<file path="src/rtl/morse_tx_if.sv">
// rtl/morse_tx_if.sv - letter request handshake between a letter source and morse_tx
interface morse_tx_if;
    logic [4:0] letter;
    logic       letter_valid;
    logic       letter_ready;

    modport master (output letter, output letter_valid, input letter_ready);
    modport slave  (input letter, input letter_valid, output letter_ready);
endinterface

</file>
<file path="src/rtl/morse_tx.sv">
// rtl/morse_tx.sv - keys one letter A..Z as International Morse on an active-low line
// Optional MORSE_TX_WORD_GAP_EN: code 0 sends a 7-unit word gap instead of flagging an error.
module morse_tx #(
    parameter int UNIT_CYCLES = 4194304,
    parameter int DASH_UNITS  = 3,
    parameter int LGAP_UNITS  = 3
) (
    input  logic       CLK,
    input  logic       RST_N,
    morse_tx_if.slave  lt,
    output logic       key_n,
    output logic       busy,
    output logic       done,
    output logic       err
);

    localparam int MAXU = (DASH_UNITS > LGAP_UNITS) ? ((DASH_UNITS > 7) ? DASH_UNITS : 7)
                                                    : ((LGAP_UNITS > 7) ? LGAP_UNITS : 7);
    localparam int CW = $clog2(MAXU * UNIT_CYCLES + 1);
    localparam logic [CW-1:0] DOT_LD  = CW'(UNIT_CYCLES - 1);
    localparam logic [CW-1:0] DASH_LD = CW'(DASH_UNITS * UNIT_CYCLES - 1);
    localparam logic [CW-1:0] LGAP_LD = CW'(LGAP_UNITS * UNIT_CYCLES - 1);
`ifdef MORSE_TX_WORD_GAP_EN
    localparam logic [CW-1:0] WGAP_LD = CW'(7 * UNIT_CYCLES - 1);
`endif

    typedef enum logic [1:0] {IDLE, MARK, SPACE, LGAP} state_t;

    state_t        state_q, state_d;
    logic [CW-1:0] cnt_q, cnt_d;
    logic [3:0]    pat_q, pat_d;
    logic [2:0]    left_q, left_d;
    logic          key_n_q, key_n_d;
    logic          busy_q, busy_d;
    logic          done_q, done_d;
    logic          err_q, err_d;
    logic          ready_q, ready_d;
    logic [6:0]    lut;

    // {element count, pattern}; bit 0 of the pattern is sent first, 1 = dash
    function automatic logic [6:0] morse_lut(input logic [4:0] code);
        case (code)
            5'd1:    morse_lut = {3'd2, 4'b0010};
            5'd2:    morse_lut = {3'd4, 4'b0001};
            5'd3:    morse_lut = {3'd4, 4'b0101};
            5'd4:    morse_lut = {3'd3, 4'b0001};
            5'd5:    morse_lut = {3'd1, 4'b0000};
            5'd6:    morse_lut = {3'd4, 4'b0100};
            5'd7:    morse_lut = {3'd3, 4'b0011};
            5'd8:    morse_lut = {3'd4, 4'b0000};
            5'd9:    morse_lut = {3'd2, 4'b0000};
            5'd10:   morse_lut = {3'd4, 4'b1110};
            5'd11:   morse_lut = {3'd3, 4'b0101};
            5'd12:   morse_lut = {3'd4, 4'b0010};
            5'd13:   morse_lut = {3'd2, 4'b0011};
            5'd14:   morse_lut = {3'd2, 4'b0001};
            5'd15:   morse_lut = {3'd3, 4'b0111};
            5'd16:   morse_lut = {3'd4, 4'b0110};
            5'd17:   morse_lut = {3'd4, 4'b1011};
            5'd18:   morse_lut = {3'd3, 4'b0010};
            5'd19:   morse_lut = {3'd3, 4'b0000};
            5'd20:   morse_lut = {3'd1, 4'b0001};
            5'd21:   morse_lut = {3'd3, 4'b0100};
            5'd22:   morse_lut = {3'd4, 4'b1000};
            5'd23:   morse_lut = {3'd3, 4'b0110};
            5'd24:   morse_lut = {3'd4, 4'b1001};
            5'd25:   morse_lut = {3'd4, 4'b1101};
            5'd26:   morse_lut = {3'd4, 4'b0011};
            default: morse_lut = 7'd0;
        endcase
    endfunction

    always_comb begin
        state_d = state_q;
        cnt_d   = cnt_q;
        pat_d   = pat_q;
        left_d  = left_q;
        done_d  = 1'b0;
        err_d   = 1'b0;
        lut     = morse_lut(lt.letter);
        case (state_q)
            IDLE: begin
                if (lt.letter_valid && ready_q) begin
                    if (lt.letter >= 5'd1 && lt.letter <= 5'd26) begin
                        state_d = MARK;
                        pat_d   = lut[3:0];
                        left_d  = lut[6:4];
                        cnt_d   = lut[0] ? DASH_LD : DOT_LD;
`ifdef MORSE_TX_WORD_GAP_EN
                    end else if (lt.letter == 5'd0) begin
                        state_d = LGAP;
                        cnt_d   = WGAP_LD;
`endif
                    end else begin
                        err_d = 1'b1;
                    end
                end
            end
            MARK: begin
                if (cnt_q != '0) begin
                    cnt_d = cnt_q - 1'b1;
                end else if (left_q > 3'd1) begin
                    state_d = SPACE;
                    cnt_d   = DOT_LD;
                    pat_d   = pat_q >> 1;
                    left_d  = left_q - 3'd1;
                end else begin
                    state_d = LGAP;
                    cnt_d   = LGAP_LD;
                end
            end
            SPACE: begin
                if (cnt_q != '0) begin
                    cnt_d = cnt_q - 1'b1;
                end else begin
                    state_d = MARK;
                    cnt_d   = pat_q[0] ? DASH_LD : DOT_LD;
                end
            end
            default: begin
                if (cnt_q != '0) begin
                    cnt_d = cnt_q - 1'b1;
                end else begin
                    state_d = IDLE;
                    done_d  = 1'b1;
                end
            end
        endcase
        // outputs follow the next state so they line up with it one cycle later
        key_n_d = (state_d != MARK);
        busy_d  = (state_d != IDLE);
        ready_d = (state_d == IDLE);
    end

    always_ff @(posedge CLK or negedge RST_N) begin
        if (!RST_N) begin
            state_q <= IDLE;
            cnt_q   <= '0;
            pat_q   <= '0;
            left_q  <= '0;
            key_n_q <= 1'b1;
            busy_q  <= 1'b0;
            done_q  <= 1'b0;
            err_q   <= 1'b0;
            ready_q <= 1'b0;
        end else begin
            state_q <= state_d;
            cnt_q   <= cnt_d;
            pat_q   <= pat_d;
            left_q  <= left_d;
            key_n_q <= key_n_d;
            busy_q  <= busy_d;
            done_q  <= done_d;
            err_q   <= err_d;
            ready_q <= ready_d;
        end
    end

    assign key_n           = key_n_q;
    assign busy            = busy_q;
    assign done            = done_q;
    assign err             = err_q;
    assign lt.letter_ready = ready_q;

endmodule

</file>
<file path="src/flat_wrapper.sv">
// flat-port wrapper written by rule: the top's interface ports become plain ports
module morse_tx_flat 
#(
    parameter int UNIT_CYCLES = 4194304,
    parameter int DASH_UNITS  = 3,
    parameter int LGAP_UNITS  = 3
)
  (CLK, RST_N, key_n, busy, done, err, lt_letter, lt_letter_valid, lt_letter_ready);
  morse_tx_if lt_i ();
  input  logic CLK;
  input  logic RST_N;
  output logic key_n;
  output logic busy;
  output logic done;
  output logic err;
  input wire logic [$bits(lt_i.letter)-1:0] lt_letter;
  input wire logic [$bits(lt_i.letter_valid)-1:0] lt_letter_valid;
  output wire logic [$bits(lt_i.letter_ready)-1:0] lt_letter_ready;
  assign lt_i.letter = lt_letter;
  assign lt_i.letter_valid = lt_letter_valid;
  assign lt_letter_ready = lt_i.letter_ready;
  morse_tx #(.UNIT_CYCLES(UNIT_CYCLES), .DASH_UNITS(DASH_UNITS), .LGAP_UNITS(LGAP_UNITS)) u_core (.CLK(CLK), .RST_N(RST_N), .lt(lt_i), .key_n(key_n), .busy(busy), .done(done), .err(err));
endmodule
</file>
<file path="config.mk">
export PLATFORM = ihp-sg13g2
export DESIGN_NAME = morse_tx_flat
export DESIGN_NICKNAME = d
export VERILOG_FILES = /design/src/rtl/morse_tx_if.sv /design/src/rtl/morse_tx.sv /design/src/flat_wrapper.sv
export SDC_FILE = /design/constraint.sdc
export NUM_CORES = 1
export LEC_CHECK = 0
export BUFFER_PORTS_ARGS = -buffer_cell sg13g2_buf_2
export CORE_MARGIN = 17
export CORE_UTILIZATION = 60
export DETAILED_ROUTE_END_ITERATION = 16
export GPL_TIMING_DRIVEN = 0
export MAX_ROUTING_LAYER = Metal4
export PLACE_DENSITY = 0.8
export SLEW_MARGIN = 20
export SYNTH_ARGS = -nofsm -noshare
export SYNTH_HDL_FRONTEND = slang
export SYNTH_SLANG_ARGS = --single-unit
</file>
<file path="constraint.sdc">
create_clock -name CLK -period 3.35 [get_ports CLK]
set_input_delay 0.67 -clock CLK [delete_from_list [all_inputs] [get_ports CLK]]
set_output_delay 0.67 -clock CLK [all_outputs]
set_load 0.05 [all_outputs]
</file>
# Word level (Yosys, flattened, before mapping)
# Memory sizes are Yosys's and may differ from the RTL's.
# Index checks and enable logic that the tools add are counted.
# op_classes
addsub,2
order_cmp,3
n_eq_ne,7
muxes,31
n_reduce_logical,11
# op_table
op,count
$mux 25,5
$pmux 25 s3,1
$mux 24,3
$reduce_bool 25->1,1
$sub 25x1->25 const B,1
$mux 4,4
$mux 3,4
$mux 2,5
$ne 2x1->1 const B,4
$pmux 4 s2,1
$mux 1,6
$pmux 2 s3,1
$pmux 3 s2,1
$ge 5x1->1 const B,1
$le 5x5->1 const B,1
$reduce_and 5->1,1
$logic_not 2->1,2
$reduce_bool 2->1,2
$reduce_bool 4->1,1
$gt 3x1->1 const B,1
$reduce_and 3->1,1
$reduce_or 3->1,1
$sub 3x1->3 const B,1
$eq 2x1->1 const B,1
other kinds (3),4
# word_totals
ff_bits,39
rom_bits,224
inputBits,8
wordCells,64
mem_count,1
# mem_list
name,depth,width,read_ports,rd_ports_with_merged_regs,write_ports,line_no,source
(no name shown),32,7,1,0,0,morse_tx.sv:42,case (code)

# Longest topological paths before layout
# Gate-level depths: netlist of the first run.
# logic_depth
word_depth,6
ltp_mapped,10
ltp_nobuf,7

# Worst setup path after synthesis of the first run
# No wires, ideal clock.
# synth_timing
path_kind,input-to-reg
from,in lt_letter[0]
to,reg u_core.cnt_q[5]
setup_ns,0.117
t_arrival_ns,1.581
required_ns,3.233
slack_ns,1.652
path_stages,9
cell_sequence,buf_1 -> a21o_1 -> a22oi_1 -> nand2b_1 -> a21o_1 -> buf_8 -> buf_8 -> nor3_1 -> nand2b_1
# synth_via
elab_chain_len,4
elab_cells_between_ends,5
classes_between,order compare (2); eq/ne (1); reduce/logical (2)
# synth_rtl
item,line_no,source
start: declaration,flat_wrapper.sv:16,input wire logic [$bits(lt_i.letter)-1:0] lt_letter;
$ge 5x1->1 or $le 5x5->1 (tied branches),morse_tx.sv:84,if (lt.letter >= 5'd1 && lt.letter <= 5'd26) begin
$logic_and 1x1->1 (*),morse_tx.sv:84,
$ne 2x1->1 (no line) (*),--,
$reduce_and 3->1 (no line) (*),--,
end signal: assignment,morse_tx.sv:148,cnt_q <= cnt_d;
end: declaration,morse_tx.sv:30,"logic [CW-1:0] cnt_q, cnt_d;"
# Mark *: on every way between the ends. The rest lies on a longest branch, timed or not.
# A chain may end at the register's enable or synchronous reset.

# Worst setup path after layout of the first run
# layout_timing
from,in lt_letter[1]
to,reg u_core.cnt_q[21]
# The elaborated chain is that of the path after synthesis.

==> impl_metrics.ini, run 1 <==
[outcome]
run_status = complete, no violations

[cts]
clk_path_buf_depth = 2
cts_tree = built
hold_buffers = 0
cts_resized = 0
cts_buffers = 9
clk_pin_slew_ns = 0.04
cts_setup_buffers = 0
clockRootBuffer = buf_4
clkLatencyLatePin_ns = 0.22
h-tree-depth = 3
cts_sinks = 39

[cells_and_area]
syn_to_final_growth_pct = 8.86
fillers = 373
multi_input_area_um2 = 2170
drive_above_1_share = 0.121
regArea_um2 = 1910
diodes = 0
finish.instance_area_um2 = 4840
finish.net_count = 348

[sta]
finalCritPeriodShare = 0.604
rsz0062_at_grt = no
drv_fanout = 0
min_period_ns = 2.02
slew_violations = 0
fin_skew_ns = 0.00438
slew_headroom = 0.868
postLayoutSetupSlackWorst_ns = 1.33
final_hold_viol_count = 0
holdWs_ns = 0.291
setup_violations = 0
worst_pin_slew_ns = 0.330
tns_ns = 0
maxClockFrequency_mhz = 494

[yosys]
seq_area_frac_synth = 0.430
yosysWarnings = 1
synth_area_um2 = 4440
syn_nets = 304
yosysUniqueCellTypes = 34
yosysTopAreaCell = dfrbpq_1
syn_avg_cell_area_um2 = 15.0
netlist_instances = 296
ys_top_cells_by_area = dfrbpq_1 (43%), o21ai_1 (11%), a21o_1 (4.0%)
synth_top_area_frac = 0.430
ys.flop_type = dfrbpq_1
ys_ff_latch = 39

[place]
gp_congestion = 0.574
io_buffers = 10
dpl_worst_slack_ns = 1.13
placedInstanceArea_um2 = 4700
dp_hpwl_mm = 6.04

[power_and_ir_drop]
power.density_nw_per_um2 = 173
seq_power_share = 0.712
fin_total_pwr_uw = 835
combPwrFrac = 0.049
leakage_uw = 0.166
peakVddDrop_mv = 0.967
p_int_uw = 708
clkPwrFrac = 0.240
p_sw_frac = 0.153
p_switching_uw = 128

[critical_path]
crit_type = input port to register
cp-end-kind = register
cpMaxStageDelayCell = a22oi_1
slowest_delay_ns = 0.19
worst-path-buf-inv = 7
crit_arrival_ns = 2.11
crit_required_ns = 3.44
path_max_fanout = 8
cp_top_family = buffers and inverters
cp_common_cell = buf_1
cp_cell_sequence = buf_2, buf_1, buf_1, nor4_1, a22oi_1, nand2b_1, a21o_1, buf_8, inv_8, buf_16, buf_1, o21ai_1, o21ai_1
crit_path_start_kind = input port

[routing]
wl_per_cell_um = 23.4
routed_wl_mm = 7.92
drtIter0Drc = 127
drtAntennaViolNets = 0
dr.pass1.iters = 4
via_per_inst = 6.63
vias = 2249
drc = 0

[floorplan]
die_h_um = 120
dieArea_um2 = 14400
die_w_um = 120
n_tap_cell = 0
fp-row-count = 22
pin_count = 13
start_util = 0.625
core_area_um2 = 7110

[global_routing]
antenna_found_initial = 0
track_usage = 0.112
grt_max_degree = 9
grt_pass1_wl_mm = 13.0
grt_overflow = 0
grt_pass1_vias = 2212

[flow_run]
maxCapViolCount = 0

[min_path]
min_path_type = register to register
## through the flow
stage	std cells	util
after detailed placement	329	0.662
final	339	0.681
after CTS	339	0.681
after global routing	339	0.681
after floorplan	296	-
after global placement	306	0.638
## Yosys cell counts (2+ instances only)
cell type	number
a21oi_2	4
nand2_1	24
nor2b_1	10
nand4_1	3
buf_1	11
nand2b_1	8
and2_1	3
nor2_1	20
nor3_1	9
a21o_1	14
inv_1	19
dfrbpq_1	39
a22oi_1	13
nor2_2	2
nand3b_1	4
a21oi_1	14
a221oi_1	4
buf_8	4
nor4_1	6
mux2_1	4
or2_2	2
or2_1	5
xnor2_1	3
or4_2	3
o21ai_1	52
nand3_1	8
## cell families after synthesis
group                  count (synthesis)  share of synthesized area
multiplexers                           4                     0.0163
AND/OR/NAND/NOR                      111                      0.229
flip-flops                            39                      0.430
XOR/XNOR                               3                    0.00980
buffers and inverters                 38                     0.0821
AO/OA/AOI/OAI                        101                      0.233
## layout by cell type (no fill, tap or decap), types with 2 or more instances in the layout
cell type	count
o21ai_1	52
dfrbpq_1	39
buf_1	34
nand2_1	24
inv_1	20
nor2_1	20
a21o_1	14
a21oi_1	14
a22oi_1	13
buf_2	11
nor2b_1	10
buf_4	10
nor3_1	9
nand3_1	8
nand2b_1	8
nor4_1	6
or2_1	5
buf_8	4
a221oi_1	4
a21oi_2	4
mux2_1	4
nand3b_1	4
and2_1	3
or4_2	3
nand4_1	3
xnor2_1	3
nor2_2	2
or2_2	2
## sequential cells by signal (all words and copies together), names as in the netlist
name,flops
u_core.busy,1
u_core.cnt_q,25
u_core.done,1
u_core.err,1
u_core.key_n,1
u_core.left_q,3
u_core.lt.letter_ready,1
u_core.pat_q,4
u_core.state_q,2
## worst register-to-register path, delay by kind of cell (launching register included)
kind                   cells  stage delay (ns)
AND/OR/NAND/NOR            3             0.87
buffers and inverters      3             0.38
AO/OA/AOI/OAI              3             0.31
flip-flops                 1             0.23
## power by group through the flow
| stage | sequential, µW | clock, µW | combinational, µW |
|---|---|---|---|
| after floorplan | 601 | 0 | 22.7 |
| final | 594 | 200 | 40.9 |
| after global placement | 601 | 0 | 35.2 |
| after CTS | 594 | 206 | 40.4 |
| after detailed placement | 601 | 0 | 40.3 |
| after global routing | 594 | 224 | 45.2 |
## path summary, 6_finish.rpt
kind	cells after the start	startpoint	endpoint	slack, ns
worst max-delay path	13	lt_letter[1]	u_core.cnt_q[21]$_DFFE_PN0P_	1.33
worst min-delay path	2	u_core.left_q[2]$_DFFE_PN0P_	u_core.left_q[2]$_DFFE_PN0P_	0.29
worst max register to register	9	u_core.cnt_q[0]$_DFFE_PN0P_	u_core.cnt_q[23]$_DFFE_PN0P_	1.44
worst min register to register	2	u_core.left_q[2]$_DFFE_PN0P_	u_core.left_q[2]$_DFFE_PN0P_	0.29
max in group asynchronous	3	RST_N	u_core.cnt_q[5]$_DFFE_PN0P_	2.27
min in group asynchronous	2	RST_N	u_core.done$_DFF_PN0_	0.77
## per-layer routing
layer	GRT usage	routed length (µm)
Metal4	0	348
Metal5	-	0
Metal3	0.130	3620
Metal2	0.200	3950
## final cells by class
class / count / share of cell area
timing repair buffer: 33 / 0.0533
sequential: 39 / 0.395
clock inverter: 1 / 0.00113
clock buffer: 9 / 0.0270
multi-input combinational: 219 / 0.448
buffer: 18 / 0.0503
inverter: 20 / 0.0251
Power figures use the tool's default switching activity.
==> inputs of run 2 (changes only) <==
Clock period 3.35 ns to 2 ns, I/O delays scaled along.
==> impl_metrics.ini, run 2 (synthesized netlist as in run 1, its figures left out) <==
[outcome]
run_status = complete, no violations

[floorplan]
n_tap_cell = 0
die_h_um = 120
pin_count = 13
die_w_um = 120
start_util = 0.625
core_area_um2 = 7110
fp-row-count = 22
dieArea_um2 = 14400

[min_path]
min_path_type = register to register
min-delay-start = u_core.left_q[2]$_DFFE_PN0P_
hold_path_end = u_core.left_q[2]$_DFFE_PN0P_
min_path_cells = 2

[routing]
wl_per_cell_um = 23.4
via_per_inst = 6.58
routed_wl_mm = 7.94
metal4_length_um = 297
drc = 0
drtAntennaViolNets = 0
top_layer = Metal4
vias = 2238
drtIter0Drc = 123
dr.pass1.iters = 4
routedLengthmetal2_mm = 3.98
route.metal3.wl_mm = 3.66

[cells_and_area]
largest_register = u_core.cnt_q
finish.net_count = 349
final_cell_mix = o21ai_1 (52), dfrbpq_1 (39), buf_1 (35)
drive_above_1_share = 0.121
diodes = 0
final_common_cell = o21ai_1
syn_to_final_growth_pct = 9.02
reg.largest.list = u_core.cnt_q: 25 flops, u_core.pat_q: 4 flops, u_core.left_q: 3 flops
largest_register_ff_count = 25

[critical_path]
cpMaxStageDelayCell = nor2_2
crit_type = register to register
cp_cell_sequence = buf_8, buf_1, nor2_2, nand3_1, nand2b_1, a21o_1, buf_8, inv_8, buf_16, buf_1, o21ai_1, o21ai_1
crit_arrival_ns = 1.88
r2r_cells = 12
cp-startpoint = u_core.state_q[1]$_DFF_PN0_
cp-end-kind = register
rr_startpoint = u_core.state_q[1]$_DFF_PN0_
crit_required_ns = 2.09
reg2reg_slack_ns = 0.21
crit_path_start_kind = register
r2r_end = u_core.cnt_q[21]$_DFFE_PN0P_
slowest_delay_ns = 0.21
path_max_fanout = 8

[sta]
postLayoutSetupSlackWorst_ns = 0.206
holdWs_ns = 0.291
fin_skew_ns = 0.00484
rsz0062_at_grt = no
tns_ns = 0
worst_pin_slew_ns = 0.330
slew_violations = 0
maxClockFrequency_mhz = 557
setup_violations = 0
slew_headroom = 0.868
final_hold_viol_count = 0
finalCritPeriodShare = 0.897
drv_fanout = 0
min_period_ns = 1.79

[flow_run]
maxCapViolCount = 0

[global_routing]
antenna_found_initial = 0
grt_overflow = 0
grt_pass1_wl_mm = 13.0
track_usage = 0.112
grt_pass1_vias = 2212
grt_max_degree = 9

[place]
dp_hpwl_mm = 6.04
gp_congestion = 0.574
io_buffers = 10
dpl_worst_slack_ns = 0.0526

[cts]
clk_pin_slew_ns = 0.04
clkLatencyLatePin_ns = 0.22
cts_sinks = 39
clk_path_buf_depth = 2
hold_buffers = 0
cts_tree = built
cts_buffers = 9
h-tree-depth = 3
clockRootBuffer = buf_4

[power_and_ir_drop]
power.density_nw_per_um2 = 289
peakVddDrop_mv = 1.62
leakage_uw = 0.166
run 2: cell types whose count changed in the layout (fill, tap and decap cells not counted), sizes merged:
cell / previous run / this run
buf: 60 / 61
run 2: stage by stage:
step	cell area [µm²]	instances	power (µW)	utilization
2_1_floorplan	4440	296	1040	-
3_3_place_gp	4530	306	1070	0.638
3_5_place_dp	4700	329	1070	0.662
4_1_cts	4840	339	1410	0.681
5_1_grt	4840	340	1450	0.682
6_report	4840	340	1400	0.682
run 2: power breakdown:
group | internal [µW] | total, µW | switching (µW)
combinational | 24.6 | 68.4 | 43.7
sequential | 994 | 996 | 1.34
clock | 166 | 336 | 169
run 2: layout make-up:
| cell class | instances | area (µm²) |
|---|---|---|
| Multi-Input combinational cell | 219 | 2170 |
| Clock buffer | 9 | 131 |
| Timing Repair Buffer | 34 | 265 |
| Clock inverter | 1 | 5.44 |
| Buffer | 18 | 243 |
| Inverter | 20 | 122 |
| Sequential cell | 39 | 1910 |
| Fill cell | 372 | 2260 |
run 2: repair_timing:
action / 4_1_cts / 5_1_grt
hold endpoints to repair: 0 / 0
setup buffers: 0 / 1
resized for setup: 0 / 0
endpoints found under the setup margin: 0 / 15
run 2: layer usage:
metal / global-route usage / vias up
Metal1: - / 1166
Metal2: 0.200 / 1009
Metal3: 0.130 / 63
Metal4: 0 / 0
Metal5: - / -
run 2: worst max path at each step:
stage | end | slack [ns] | cells after the start
after CTS | u_core.cnt_q[23]$_DFFE_PN0P_ | 0.1 | 9
final | u_core.cnt_q[21]$_DFFE_PN0P_ | 0.21 | 12
after global placement | u_core.cnt_q[23]$_DFFE_PN0P_ | 0.30 | 8
after floorplan | u_core.cnt_q[5]$_DFFE_PN0P_ | 0.57 | 9
after detailed placement | u_core.cnt_q[2]$_DFFE_PN0P_ | 0.05 | 13
after global routing | u_core.cnt_q[21]$_DFFE_PN0P_ | 0.06 | 12
run 2: critical path, delay by kind of cell, from the launching register on:
family	cells	cell delay, ns
compound gates	3	0.34
buf+inv	6	0.58
flops	1	0.18
simple gates	3	0.55
==> inputs of run 3 (changes only) <==
Clock period 2 ns to 1.85 ns, I/O delays scaled along.
==> impl_metrics.ini, run 3 (synthesized netlist as in run 1, its figures left out) <==
[sta]
maxClockFrequency_mhz = 582
tns_ns = 0
worst_pin_slew_ns = 0.337
setup_violations = 0
min_period_ns = 1.72
finalCritPeriodShare = 0.929
drv_fanout = 0
slew_headroom = 0.866
final_hold_viol_count = 0
rsz0062_at_grt = no
slew_violations = 0
fin_skew_ns = 0.00556

[routing]
wl_per_cell_um = 23.2
routed_wl_mm = 7.94
drtAntennaViolNets = 0
routedLengthmetal2_mm = 3.94
route.metal3.wl_mm = 3.70
drtIter0Drc = 113
metal4_length_um = 307
via_per_inst = 6.55
vias = 2245
drc = 0
dr.pass1.iters = 4

[cells_and_area]
finish.net_count = 352
fillers = 370
fin_cells = 343
final_common_cell = o21ai_1
reg.largest.list = u_core.cnt_q: 25 flops, u_core.pat_q: 4 flops, u_core.left_q: 3 flops
drive_above_1_share = 0.120
post-route-util = 0.685
diodes = 0
largest_register_ff_count = 25
final_cell_mix = o21ai_1 (52), dfrbpq_1 (39), buf_1 (38)
largest_register = u_core.cnt_q
syn_to_final_growth_pct = 9.51

[floorplan]
core_area_um2 = 7110
die_h_um = 120
dieArea_um2 = 14400
fp-row-count = 22
die_w_um = 120
n_tap_cell = 0
pin_count = 13
start_util = 0.625

[global_routing]
grt_pass1_vias = 2226
grt_overflow = 0
grt_max_degree = 9
track_usage = 0.112
grt_pass1_wl_mm = 13.1
antenna_found_initial = 0

[cts]
h-tree-depth = 3
cts_buffers = 9
clockRootBuffer = buf_4
clk_path_buf_depth = 2
cts_sinks = 39
cts_tree = built
clk_pin_slew_ns = 0.04
clkLatencyLatePin_ns = 0.22

[place]
dp_hpwl_mm = 6.04
io_buffers = 10
dp.cells = 329
gp_congestion = 0.574

[critical_path]
cp-end-kind = register
crit_required_ns = 1.94
crit_type = input port to register
crit_path_start_kind = input port
crit_arrival_ns = 1.81
path_max_fanout = 8

[power_and_ir_drop]
p_sw_frac = 0.154
power.density_nw_per_um2 = 311
peakVddDrop_mv = 1.75
p_int_uw = 1280
clkPwrFrac = 0.240
p_switching_uw = 232
combPwrFrac = 0.049
leakage_uw = 0.165
seq_power_share = 0.711

[min_path]
min_path_type = register to register

[flow_run]
maxCapViolCount = 0

[outcome]
run_status = complete, no violations
## run 3: cell types whose count changed in the layout (fill, tap and decap cells not counted), sizes merged
cell and change:
buf +3
## run 3: cell type report
cell class / instances / area (µm²) / share of cell area
clock buffers: 9 / 131 / 0.0268
clock inverters: 1 / 5.44 / 0.00112
flip-flops and latches: 39 / 1910 / 0.393
repair buffers: 37 / 287 / 0.0589
inverters: 20 / 122 / 0.0250
plain buffers: 18 / 243 / 0.0500
multi-input cells: 219 / 2170 / 0.446
## run 3: power by group through the flow
stage / logic (µW) / clock network, µW / registers (µW)
finish: 73.9 / 364 / 1080
global route: 81.8 / 406 / 1080
CTS: 73.1 / 374 / 1080
detailed placement: 72.9 / 0 / 1090
global placement: 63.7 / 0 / 1090
floorplan: 41.0 / 0 / 1090
## run 3: layer usage
metal   up-vias  GRT usage  part of all wire
Metal3       59      0.131              0.47
Metal4        0          0             0.039
Metal1     1171          -                 -
Metal5        -          -                 0
Metal2     1015      0.200              0.50
## run 3: worst paths after layout
path	start	end	slack, ns	cells past startpoint
max in group asynchronous	RST_N	u_core.err$_DFF_PN0_	1.08	3
min reg2reg	u_core.left_q[2]$_DFFE_PN0P_	u_core.left_q[2]$_DFFE_PN0P_	0.29	2
min in group asynchronous	RST_N	u_core.done$_DFF_PN0_	0.47	2
max	lt_letter[1]	u_core.cnt_q[21]$_DFFE_PN0P_	0.13	13
min	u_core.left_q[2]$_DFFE_PN0P_	u_core.left_q[2]$_DFFE_PN0P_	0.29	2
max reg2reg	u_core.cnt_q[11]$_DFFE_PN0P_	u_core.cnt_q[23]$_DFFE_PN0P_	0.16	9
## run 3: timing repair
action                     CTS  global route
resized for setup            0             0
hold buffers                 0             0
pin swaps                    2             3
setup endpoints to repair   12            15
hold endpoints to repair     0             0
setup buffers                1             3
## run 3: critical path, stage by stage
cell and delay [ns]:
buf_2 0.06, buf_1 0.08, buf_1 0.16, nor4_1 0.08, a22oi_1 0.18, nand2b_1 0.15, a21o_1 0.16, buf_8 0.10
inv_8 0.03, buf_16 0.06, buf_1 0.19, o21ai_1 0.09, o21ai_1 0.09
## run 3: metrics by stage
step	area (µm²)	hold WS (ns)	total power, µW	worst slack [ns]
detailed placement	4700	0.286	1160	-0.0674
finish	4870	0.291	1510	0.131
global placement	4530	0.283	1150	0.153
global route	4870	0.306	1560	0.0478
floorplan	4440	0.269	1130	0.436
CTS	4840	0.297	1520	0.00874
